**config.mk**
```make
export PLATFORM = asap7
export DESIGN_NAME = wb_arbiter
export DESIGN_NICKNAME = d
export VERILOG_FILES = /design/src/rtl/wb_pkg.sv /design/src/rtl/wb_fifo.sv /design/src/rtl/wb_arbiter.sv
export SDC_FILE = /design/constraint.sdc
export NUM_CORES = 1
export LEC_CHECK = 0
export BUFFER_PORTS_ARGS = -buffer_cell BUFx3_ASAP7_75t_R
export CAP_MARGIN = 10
export CORE_MARGIN = 1.2
export CORE_UTILIZATION = 62
export CORNER = BC
export DETAILED_ROUTE_END_ITERATION = 10
export GPL_TIMING_DRIVEN = 1
export HOLD_SLACK_MARGIN = 12.0
export PLACE_DENSITY_LB_ADDON = 0.3
export SLEW_MARGIN = 10
export SYNTH_ARGS = -nofsm -noshare
export SYNTH_HDL_FRONTEND = slang
export SYNTH_HIERARCHICAL = 1
export SYNTH_MINIMUM_KEEP_SIZE = 0
export SYNTH_SLANG_ARGS = --single-unit
```
**constraint.sdc**
```tcl
# times in ps, capacitances in fF
create_clock -name clk -period 418 [get_ports clk]
set_input_delay 62.7 -clock clk [delete_from_list [all_inputs] [get_ports clk]]
set_output_delay 62.7 -clock clk [all_outputs]
set_load 1 [all_outputs]
```
**src/rtl/wb_pkg.sv**
```systemverilog
// Shared types and constants for the writeback arbiter slice.
package wb_pkg;

    localparam int LQ_DEPTH_DEFAULT = 4;
    localparam int THREADS          = 8;

    typedef struct packed {
        logic [2:0]  trd;
        logic [4:0]  rd;
        logic [31:0] data;
    } wb_req_t;

endpackage

```
**src/rtl/wb_fifo.sv**
```systemverilog
// Synchronous FIFO of writeback requests; count/flags come straight from registers.
module wb_fifo
    import wb_pkg::*;
#(
    parameter int DEPTH = LQ_DEPTH_DEFAULT
) (
    input  logic                     clk,
    input  logic                     rst,
    input  logic                     push,
    input  wb_req_t                  din,
    input  logic                     pop,
    output wb_req_t                  head,
    output logic [$clog2(DEPTH):0]   count,
    output logic                     full,
    output logic                     empty
);

    localparam int PW = $clog2(DEPTH);
    localparam int CW = PW + 1;

    wb_req_t         mem [DEPTH];
    logic [PW-1:0]   wr_ptr;
    logic [PW-1:0]   rd_ptr;
    logic            do_push;
    logic            do_pop;

    assign full    = (count == CW'(DEPTH));
    assign empty   = (count == '0);
    assign do_push = push && !full;
    assign do_pop  = pop && !empty;
    assign head    = mem[rd_ptr];

    always_ff @(posedge clk) begin
        if (do_push) begin
            mem[wr_ptr] <= din;
        end
    end

    // Pointers wrap naturally because DEPTH is a power of two.
    always_ff @(posedge clk) begin
        if (rst) begin
            wr_ptr <= '0;
            rd_ptr <= '0;
            count  <= '0;
        end else begin
            if (do_push) wr_ptr <= wr_ptr + 1'b1;
            if (do_pop)  rd_ptr <= rd_ptr + 1'b1;
            case ({do_push, do_pop})
                2'b10:   count <= count + 1'b1;
                2'b01:   count <= count - 1'b1;
                default: count <= count;
            endcase
        end
    end

endmodule

```
**src/rtl/wb_arbiter.sv**
```systemverilog
// Merges execute results, queued load returns and thread-spawn inits onto the
// register-file write port and thread-init port; all wr_*/*_wb outputs are flops.
module wb_arbiter
    import wb_pkg::*;
#(
    parameter int LQ_DEPTH = LQ_DEPTH_DEFAULT
) (
    input  logic                        clk,
    input  logic                        rst,
    input  logic                        exe_valid,
    input  logic [2:0]                  exe_trd,
    input  logic [4:0]                  exe_rd,
    input  logic [31:0]                 exe_data,
    input  logic                        mem_valid,
    input  logic [2:0]                  mem_trd,
    input  logic [4:0]                  mem_rd,
    input  logic [31:0]                 mem_data,
    output logic                        mem_ready,
    input  logic                        spawn_valid,
    input  logic [2:0]                  spawn_trd,
    input  logic [31:0]                 spawn_data,
    output logic                        spawn_ready,
    output logic                        wr_en,
    output logic [2:0]                  wr_trd,
    output logic [4:0]                  reg_wr,
    output logic [31:0]                 wr_data,
    output logic                        init_wb,
    output logic [2:0]                  new_trd_wb,
    output logic [31:0]                 init_data_wb,
    output logic [$clog2(LQ_DEPTH):0]   lq_cnt
);

    wb_req_t  lq_din;
    wb_req_t  lq_head;
    logic     lq_push;
    logic     lq_pop;
    logic     lq_full;
    logic     lq_empty;

    wb_req_t  sel_req;
    logic     sel_valid;
    logic     spawn_acc;

    assign lq_din    = '{trd: mem_trd, rd: mem_rd, data: mem_data};
    assign mem_ready = !lq_full;
    assign lq_push   = mem_valid && mem_ready;

    wb_fifo #(.DEPTH(LQ_DEPTH)) u_lq (
        .clk   (clk),
        .rst   (rst),
        .push  (lq_push),
        .din   (lq_din),
        .pop   (lq_pop),
        .head  (lq_head),
        .count (lq_cnt),
        .full  (lq_full),
        .empty (lq_empty)
    );

    // Execute results cannot stall, so they always beat the load queue.
    always_comb begin
        sel_req   = lq_head;
        sel_valid = 1'b0;
        lq_pop    = 1'b0;
        if (exe_valid) begin
            sel_req   = '{trd: exe_trd, rd: exe_rd, data: exe_data};
            sel_valid = 1'b1;
        end else if (!lq_empty) begin
            sel_valid = 1'b1;
            lq_pop    = 1'b1;
        end
    end

    assign spawn_ready = !(sel_valid && (sel_req.trd == spawn_trd));
    assign spawn_acc   = spawn_valid && spawn_ready;

    always_ff @(posedge clk) begin
        if (rst) begin
            wr_en        <= 1'b0;
            wr_trd       <= '0;
            reg_wr       <= '0;
            wr_data      <= '0;
            init_wb      <= 1'b0;
            new_trd_wb   <= '0;
            init_data_wb <= '0;
        end else begin
            wr_en   <= sel_valid && (sel_req.rd != '0);
            init_wb <= spawn_acc && (spawn_trd != '0);
            if (sel_valid) begin
                wr_trd  <= sel_req.trd;
                reg_wr  <= sel_req.rd;
                wr_data <= sel_req.data;
            end
            // Thread 0 is acknowledged but never re-initialised.
            if (spawn_acc && (spawn_trd != '0)) begin
                new_trd_wb   <= spawn_trd;
                init_data_wb <= spawn_data;
            end
        end
    end

endmodule

```
==> results of run 1 <==
-- metal layers --
| metal | GRT usage | wire, um | up-vias |
|---|---|---|---|
| M6 | 0 | 0 | 0 |
| M5 | 0.0245 | 128 | 0 |
| M1 | - | - | 4920 |
| M7 | 0 | 0 | - |
| M2 | 0.274 | 1370 | 6314 |
| M3 | 0.223 | 1610 | 713 |
| M4 | 0.0247 | 339 | 139 |
-- cells by family (layout without fill, tap and decap cells) --
family | count (synthesis) | after routing | share of synthesized area
XOR/XNOR | 5 | 5 | 0.00485
buffers and inverters | 314 | 555 | 0.113
AO/OA/AOI/OAI | 419 | 419 | 0.265
AND/OR/NAND/NOR | 384 | 384 | 0.199
flip-flops | 246 | 246 | 0.418
-- power groups by stage --
stage	logic, mW	registers (mW)	clock network (mW)
final	0.850	1.52	0.706
after global routing	0.892	1.54	0.736
after CTS	0.848	1.52	0.708
after detailed placement	0.827	1.55	0
after global placement	0.817	1.54	0
after floorplan	0.715	1.53	0
-- worst max-delay path: stages (launching register included) --
cell and delay (ps):
DFFHQNx1 40, INVx1 52, OA211x2 57, AO21x1 19
OR3x1 24, OAI21x1 8, OA22x2 26, NAND3x2 9
BUFx3 15
-- worst max path at each step --
stage	to	cells past startpoint	slack, ps	start
floorplan	spawn_ready	10	127	register
global placement	init_data_wb[13]	8	87	register
detailed placement	init_data_wb[13]	8	84	register
CTS	spawn_ready	8	29	register
global route	spawn_ready	8	17	register
finish	spawn_ready	8	29	register
-- per-stage QoR --
step / setup slack, ps / hold WS (ps) / utilization
finish: 29.0 / 16.3 / 0.722
global route: 17.2 / 12.0 / 0.722
CTS: 28.9 / 12.7 / 0.720
detailed placement: 83.8 / 41.9 / 0.674
global placement: 86.6 / 42.2 / 0.674
floorplan: 127 / 40.6 / -
-- cell usage after synthesis (2+ instances only) --
| cell | number |
|---|---|
| OR3x1 | 45 |
| BUFx12f | 2 |
| AO21x1 | 207 |
| AND3x1 | 39 |
| OAI21x1 | 2 |
| OA211x2 | 85 |
| OA21x2 | 7 |
| NOR2x1 | 164 |
| AND2x4 | 3 |
| INVx1 | 205 |
| NAND2x1 | 42 |
| BUFx3 | 9 |
| OR5x1 | 2 |
| XNOR2x2 | 2 |
| BUFx2 | 70 |
| BUFx6f | 25 |
| AOI221x1 | 35 |
| AO21x2 | 39 |
| BUFx4f | 2 |
| DFFHQNx1 | 246 |
| AOI21x1 | 41 |
| OR2x2 | 2 |
| XNOR2x1 | 2 |
| AND2x2 | 83 |
-- sequential cells by signal, indices dropped and copies added, names as in the netlist, named ones only --
| name | count |
|---|---|
| wr_data | 32 |
| wr_en | 1 |
| init_data_wb | 32 |
| reg_wr | 5 |
| new_trd_wb | 3 |
| wr_trd | 3 |
| u_lq/wr_ptr | 2 |
| u_lq/mem | 160 |
| init_wb | 1 |
| u_lq/rd_ptr | 2 |
| u_lq/count | 3 |
-- area by class of cell --
cell class,count,area (um2)
sequential,246,71.8
timing repair buffer,302,25.5
tap,122,3.56
inverter,206,9.04
clock buffer,47,6.79
fill,1348,76.0
multi-input combinational,808,80.4
-- timing repair --
| item | CTS | global route |
|---|---|---|
| setup buffers | 0 | 0 |
| hold buffers | 78 | 6 |
| endpoints found under the hold margin | 197 | 6 |
| resized for setup | 0 | 0 |
==> results_dict.tcl, run 1 <==
set metrics [dict create \
    seq_power_share 0.494 \
    p_switching_uw 855 \
    syn_area_um2 171 \
    regToRegSetupSlack_ps 78 \
    numCtsBuffers 28 \
    rows 61 \
    ys_top_cells_by_area "DFFHQNx1 42%, AO21x1 11%, NOR2x1 8.4%" \
    rsz0062_at_grt "false" \
    cts.sinks 246 \
    final_area_um2 197 \
    start_util 0.628 \
    tritoncts "built" \
    dp.cells 1600 \
    finalSetupViolCount 0 \
    grt_max_degree 89 \
    reg2reg_depth 8 \
    drc 0 \
    crit_arrival_ps 326 \
    hp-class "in -> reg" \
    tightestPinTransition_ps 190 \
    antenna_cells 0 \
    final_common_cell "DFFHQNx1" \
    clkPwrFrac 0.229 \
    layoutNonFillerInstCount 1731 \
    first_global_vias 11200 \
    drt_iter0_drc 269 \
    grt_pass1_wl_mm 5.45 \
    drv_cap 0 \
    place_congestion 0.538 \
    slew_viol_final 0 \
    dpl_cell_area_um2 184 \
    die_width_um 19.0 \
    overflow 0 \
    ys_types 33 \
    hold_depth 3 \
    yosys_warnings 33 \
    synth_fp_nets 1488 \
    portBuffers 201 \
    ys_ff_latch 246 \
    clk_path_buf_depth 3 \
    fp.coreArea_um2 273 \
    dr_total_vias 12100 \
    totalWireLength_mm 3.45 \
    syn_inst 1368 \
    holdPathEnd "u_lq/mem[2][36]" \
    timing.final.crit_period_ps 389 \
    synth_top_area_cell "DFFHQNx1" \
    synthArstFlopShare 0 \
    postRouteAntennaNets 0 \
    area_growth_syn_to_layout_pct 14.9 \
    synth_flop_cell "DFFHQNx1" \
    fmax_mhz 2570 \
    cts_root_buffer "BUFx4" \
    ys_seq_area_frac 0.418 \
    clk_latency_ps 74 \
    end_kind "primary output" \
    hold_start "mem_rd[4]" \
    io_pins 202 \
    nets 1712 \
    viasPerCell 6.98 \
    status "finished, final reports clean" \
    final.setup.tns_ps 0 \
    track_usage 0.112 \
    power_frac_comb 0.276 \
    hold_violations 0 \
    wl_per_cell_um 2.00 \
    cp.required_ps 355 \
    total_power_mw 3.08 \
    cts-htree-levels 1 \
    synth_top_area_frac 0.418 \
    die_h_um 19.0 \
    crit_fanout 27 \
    ir_drop_v 0.00833 \
    skew_ps 7.27 \
    dp_hpwl_mm 2.34 \
    p_int_mw 2.22 \
    final_cell_mix "244 x DFFHQNx1, 213 x BUFx3, 207 x AO21x1, 205 x INVx1, 164 x NOR2x1" \
    drive_above_1_share 0.360 \
    p_sw_frac 0.278 \
    die-area_um2 362 \
    drtPass1Iterations 4 \
    regToRegEndpoint "init_data_wb[10]" \
    synth_area_per_cell_um2 0.125 \
    crit_path_start_kind "register" \
    clkTransAtPathRegs_ps 13 \
    finalCritPeriodShare 0.931 \
    max_slew_margin 0.406 \
    p_per_area_nw_per_um2 15600 \
    cellLeakagePower_nw 117 \
    critical_path_class "reg -> out" \
]
Note: power is estimated with default switching activity, not from simulation.
==> run 2: changes to the inputs <==
--- a/config.mk
+++ b/config.mk
@@ -8,7 +8,7 @@
 export BUFFER_PORTS_ARGS = -buffer_cell BUFx3_ASAP7_75t_R
 export CAP_MARGIN = 10
 export CORE_MARGIN = 1.2
-export CORE_UTILIZATION = 62
+export CORE_UTILIZATION = 58
 export CORNER = BC
 export DETAILED_ROUTE_END_ITERATION = 10
 export GPL_TIMING_DRIVEN = 1
==> constraint.sdc (replaced) <==
# times in ps, capacitances in fF
create_clock -name clk -period 420 [get_ports clk]
set_input_delay 63 -clock clk [delete_from_list [all_inputs] [get_ports clk]]
set_output_delay 63 -clock clk [all_outputs]
set_load 1 [all_outputs]
==> results_dict.tcl, run 2 (synthesis results as in run 1) <==
set metrics [dict create \
    status "finished, final reports clean" \
    cts_resized 0 \
    nets 1711 \
    io_pins 202 \
    rows 63 \
    start_util 0.589 \
    path_cells "AND3x1, OR3x1, OAI21x1, OA22x2, NAND3x2, BUFx3" \
    finalCritPeriodShare 0.882 \
    p_per_area_nw_per_um2 15300 \
    timing.final.crit_period_ps 370 \
    clk_path_buf_depth 3 \
    max_slew_margin 0.127 \
    fin_util 0.674 \
    viasPerCell 6.91 \
    crit_arrival_ps 307 \
    dr_total_vias 11900 \
    skew_ps 4.88 \
    end_kind "primary output" \
    clk_latency_ps 73 \
    antenna_cells 0 \
    post-cts-setup-buffer-count 0 \
    largest_register_ffs 160 \
    dp_hpwl_mm 2.36 \
    path_buf_inv 1 \
    cts-htree-levels 1 \
    track_usage 0.108 \
    drt_iter0_drc 362 \
    cp.required_ps 357 \
    ir_drop_v 0.00497 \
    totalWireLength_mm 3.50 \
    regMostFlops "u_lq/mem" \
    cp_slowest_cell "AND3x1" \
    crit_path_start_kind "register" \
    rsz0062_at_grt "false" \
    reg2reg_depth 6 \
    fmax_mhz 2700 \
    grt_max_degree 109 \
    ctsHoldBuffers 78 \
    clkTransAtPathRegs_ps 13 \
    cp.depth 6 \
    critical_path_class "reg -> out" \
    drive_above_1_share 0.358 \
    cellLeakagePower_nw 116 \
    tritoncts "built" \
    final_common_cell "DFFHQNx1" \
    first_global_vias 11100 \
    fp.coreArea_um2 291 \
    numCtsBuffers 28 \
    setup_slack_ps 49.7 \
    grt_pass1_wl_mm 5.52 \
    drv_cap 0 \
    portBuffers 201 \
    drtPass1Iterations 4 \
    cts_root_buffer "BUFx4" \
    critical_path.max_stage_delay_ps 72 \
    final_cell_mix "244 x DFFHQNx1, 218 x BUFx3, 207 x AO21x1, 205 x INVx1, 164 x NOR2x1" \
    hp-class "in -> reg" \
    die_width_um 19.6 \
    cts.sinks 246 \
    hold_violations 0 \
    die_h_um 19.6 \
    postRouteAntennaNets 0 \
    timing.hold.ws_ps 16.2 \
    wl_per_cell_um 2.02 \
    top_regs "u_lq/mem (160), init_data_wb (32), wr_data (32)" \
    crit_fanout 24 \
    overflow 0 \
    tightestPinTransition_ps 279 \
    place_congestion 0.547 \
    hold_depth 3 \
    drc 0 \
    final.setup.tns_ps 0 \
    finalSetupViolCount 0 \
    slew_viol_final 0 \
    dp_slack_ps 103 \
    area_growth_syn_to_layout_pct 14.5 \
    die-area_um2 384 \
    cp_top_family "simple AND/OR/NAND/NOR gates" \
]
==> run 2: changes by cell type in the layout (fill, tap and decap cells not counted), sizes merged <==
cell	before	now
BUF	349	344
==> run 2: metal layers <==
metal / wire length [um] / vias up / GRT usage
M5: 139 / 2 / 0.0260
M6: 0 / 0 / 0
M2: 1450 / 6216 / 0.273
M7: 0 / - / 0
M1: - / 4914 / -
M3: 1550 / 683 / 0.205
M4: 358 / 131 / 0.0223
==> run 2: per-stage QoR <==
stage	cells	area, um2	total power [mW]
3_3_place_gp	1607	184	2.35
4_1_cts	1728	196	3.01
6_report	1730	196	3.01
3_5_place_dp	1607	184	2.36
2_1_floorplan	1368	171	2.24
5_1_grt	1730	196	3.10
==> run 2: power by group <==
part,internal [mW],switching (mW),leakage (nW)
clock,0.350,0.302,4.97
combinational,0.497,0.346,72.8
sequential,1.32,0.195,38.3
==> run 2: layout make-up <==
type                       count  area (um2)
multi-input combinational    808        80.4
inverter                     206        9.04
fill                        1501        94.9
clock buffer                  43        6.05
timing repair buffer         301        25.3
tap                          126        3.67
sequential                   246        71.8
==> run 2: worst register-to-register path, stage delays in order, from the launching register on <==
cell and delay [ps]:
DFFHQNx3 73, BUFx6f 42, OA211x2 147, AO21x1 17, AND2x2 16, OR3x1 21, OA211x2 27
==> run 2: final timing paths <==
check | end | slack (ps) | startpoint
setup / recovery | spawn_ready | 50 | u_lq/count[2]
hold / removal | wr_trd[0] | 16 | exe_trd[0]
setup reg to reg | wr_data[19] | 74 | register
hold reg to reg | init_data_wb[17] | 43 | init_data_wb[17]
==> run 3: changes to the inputs <==
--- a/config.mk
+++ b/config.mk
@@ -13,7 +13,7 @@
 export DETAILED_ROUTE_END_ITERATION = 10
 export GPL_TIMING_DRIVEN = 1
 export HOLD_SLACK_MARGIN = 12.0
-export PLACE_DENSITY_LB_ADDON = 0.3
+export PLACE_DENSITY_LB_ADDON = 0.12
 export SLEW_MARGIN = 10
 export SYNTH_ARGS = -nofsm -noshare
 export SYNTH_HDL_FRONTEND = slang
==> results_dict.tcl, run 3 (synthesis results as in run 1) <==
set metrics [dict create \
    first_global_vias 11300 \
    drv_cap 0 \
    viasPerCell 6.83 \
    clk_path_buf_depth 3 \
    cts_root_buffer "BUFx4" \
    rsz0062_at_grt "false" \
    nets 1745 \
    grt_max_degree 117 \
    numCtsBuffers 29 \
    drc 0 \
    fmax_mhz 2690 \
    die-area_um2 384 \
    end_kind "primary output" \
    crit_arrival_ps 309 \
    finalSetupViolCount 0 \
    crit_path_start_kind "register" \
    cp_slowest_cell "DFFHQNx3" \
    drt_iter0_drc 266 \
    cts-htree-levels 1 \
    clkPwrFrac 0.245 \
    drtPass1Iterations 4 \
    p_int_mw 2.27 \
    cellLeakagePower_nw 119 \
    hp-class "in -> reg" \
    slew_viol_final 0 \
    io_pins 202 \
    wl_per_cell_um 2.01 \
    path_cells "BUFx3, NAND2x1, OA211x2, AO21x1, AO21x1, XNOR2x1, NAND3x2, BUFx3" \
    portBuffers 201 \
    drive_above_1_share 0.375 \
    seq_power_share 0.484 \
    p_sw_frac 0.276 \
    max_slew_margin 0.377 \
    final_cell_mix "244 x DFFHQNx1, 216 x BUFx3, 207 x AO21x1, 205 x INVx1, 164 x NOR2x1" \
    largest_register_ffs 160 \
    place_congestion 0.540 \
    finalCritPeriodShare 0.885 \
    start_util 0.589 \
    antenna_cells 0 \
    status "finished, final reports clean" \
    final_common_cell "DFFHQNx1" \
    critical_path_class "reg -> out" \
    clk_latency_ps 75 \
    critical_path.max_stage_delay_ps 62 \
    cts.sinks 246 \
    p_switching_uw 862 \
    clkTransAtPathRegs_ps 12 \
    ir_drop_v 0.00460 \
    cp.required_ps 357 \
    p_per_area_nw_per_um2 15600 \
    cts_resized 0 \
    area_growth_syn_to_layout_pct 16.9 \
    power_frac_comb 0.272 \
    timing.final.crit_period_ps 372 \
    final.setup.tns_ps 0 \
    tritoncts "built" \
    tightestPinTransition_ps 199 \
    fp.coreArea_um2 291 \
    postRouteAntennaNets 0 \
    rows 63 \
    die_h_um 19.6 \
    grt_pass1_wl_mm 5.59 \
    overflow 0 \
    regMostFlops "u_lq/mem" \
    totalWireLength_mm 3.56 \
    reg2reg_depth 8 \
    skew_ps 5.91 \
    dp_hpwl_mm 2.33 \
    track_usage 0.109 \
    hold_depth 3 \
    dr_total_vias 12100 \
    total_power_mw 3.13 \
    crit_fanout 34 \
    hold_violations 0 \
    die_width_um 19.6 \
    top_regs "u_lq/mem (160), init_data_wb (32), wr_data (32)" \
]
## run 3: cell count changes in the layout (fill, tap and decap cells not counted), moves of 2 or more
cell,change
BUFx12,+2
BUFx2,+34
BUFx3,-2
BUFx4f,+5
BUFx6f,+2
## run 3: worst max-delay path: cells and delay by family (launching register included)
kind                      cells  cell delay (ps)
AOI/OAI and AO/OA             3               63
xor gates and xnor gates      1               23
buffers and inverters         2               57
DFF                           1               62
and+or+nand+nor               2               25
## run 3: metal layers
metal / wire [um] / vias up / global-route usage
M7: 0 / - / 0
M6: 0 / 0 / 0
M1: - / 4992 / -
M5: 163 / 0 / 0.0300
M3: 1680 / 573 / 0.220
M2: 1450 / 6391 / 0.258
M4: 273 / 149 / 0.0243
## run 3: what timing repair did
| action | CTS | global route |
|---|---|---|
| setup buffers | 0 | 0 |
| hold buffers | 87 | 26 |
| hold endpoints to repair | 199 | 69 |
## run 3: final timing paths
check | end | start | slack, ps
max | spawn_ready | register | 48
min | u_lq/mem[0][38] | mem_trd[1] | 16
max reg2reg | init_data_wb[7] | register | 102
min reg2reg | init_data_wb[17] | init_data_wb[17] | 43
## run 3: layout make-up
| cell class | count | area [um2] |
|---|---|---|
| clock buffer | 52 | 7.61 |
| fill | 1507 | 90.8 |
| clock inverter | 1 | 0.0729 |
| inverter | 206 | 9.04 |
| timing repair buffer | 334 | 27.9 |
| sequential | 246 | 71.8 |
| tap | 126 | 3.67 |
| multi-input combinational | 808 | 80.4 |
## run 3: stage by stage
step | util | area, um2 | hold WS (ps) | cells | setup slack [ps]
finish | 0.688 | 200 | 16.5 | 1773 | 48.2
global route | 0.688 | 200 | 12.1 | 1773 | 28.4
CTS | 0.682 | 198 | 12.0 | 1747 | 42.2
detailed placement | 0.634 | 184 | 41.9 | 1607 | 97.8
global placement | 0.634 | 184 | 42.2 | 1607 | 97.8
floorplan | - | 171 | 40.6 | 1368 | 129
## run 3: power groups by stage
stage / sequential (mW) / clock, mW / combinational (mW)
2_1_floorplan: 1.52 / 0 / 0.712
3_3_place_gp: 1.54 / 0 / 0.815
3_5_place_dp: 1.54 / 0 / 0.823
4_1_cts: 1.51 / 0.771 / 0.846
5_1_grt: 1.53 / 0.798 / 0.894
6_report: 1.51 / 0.766 / 0.850
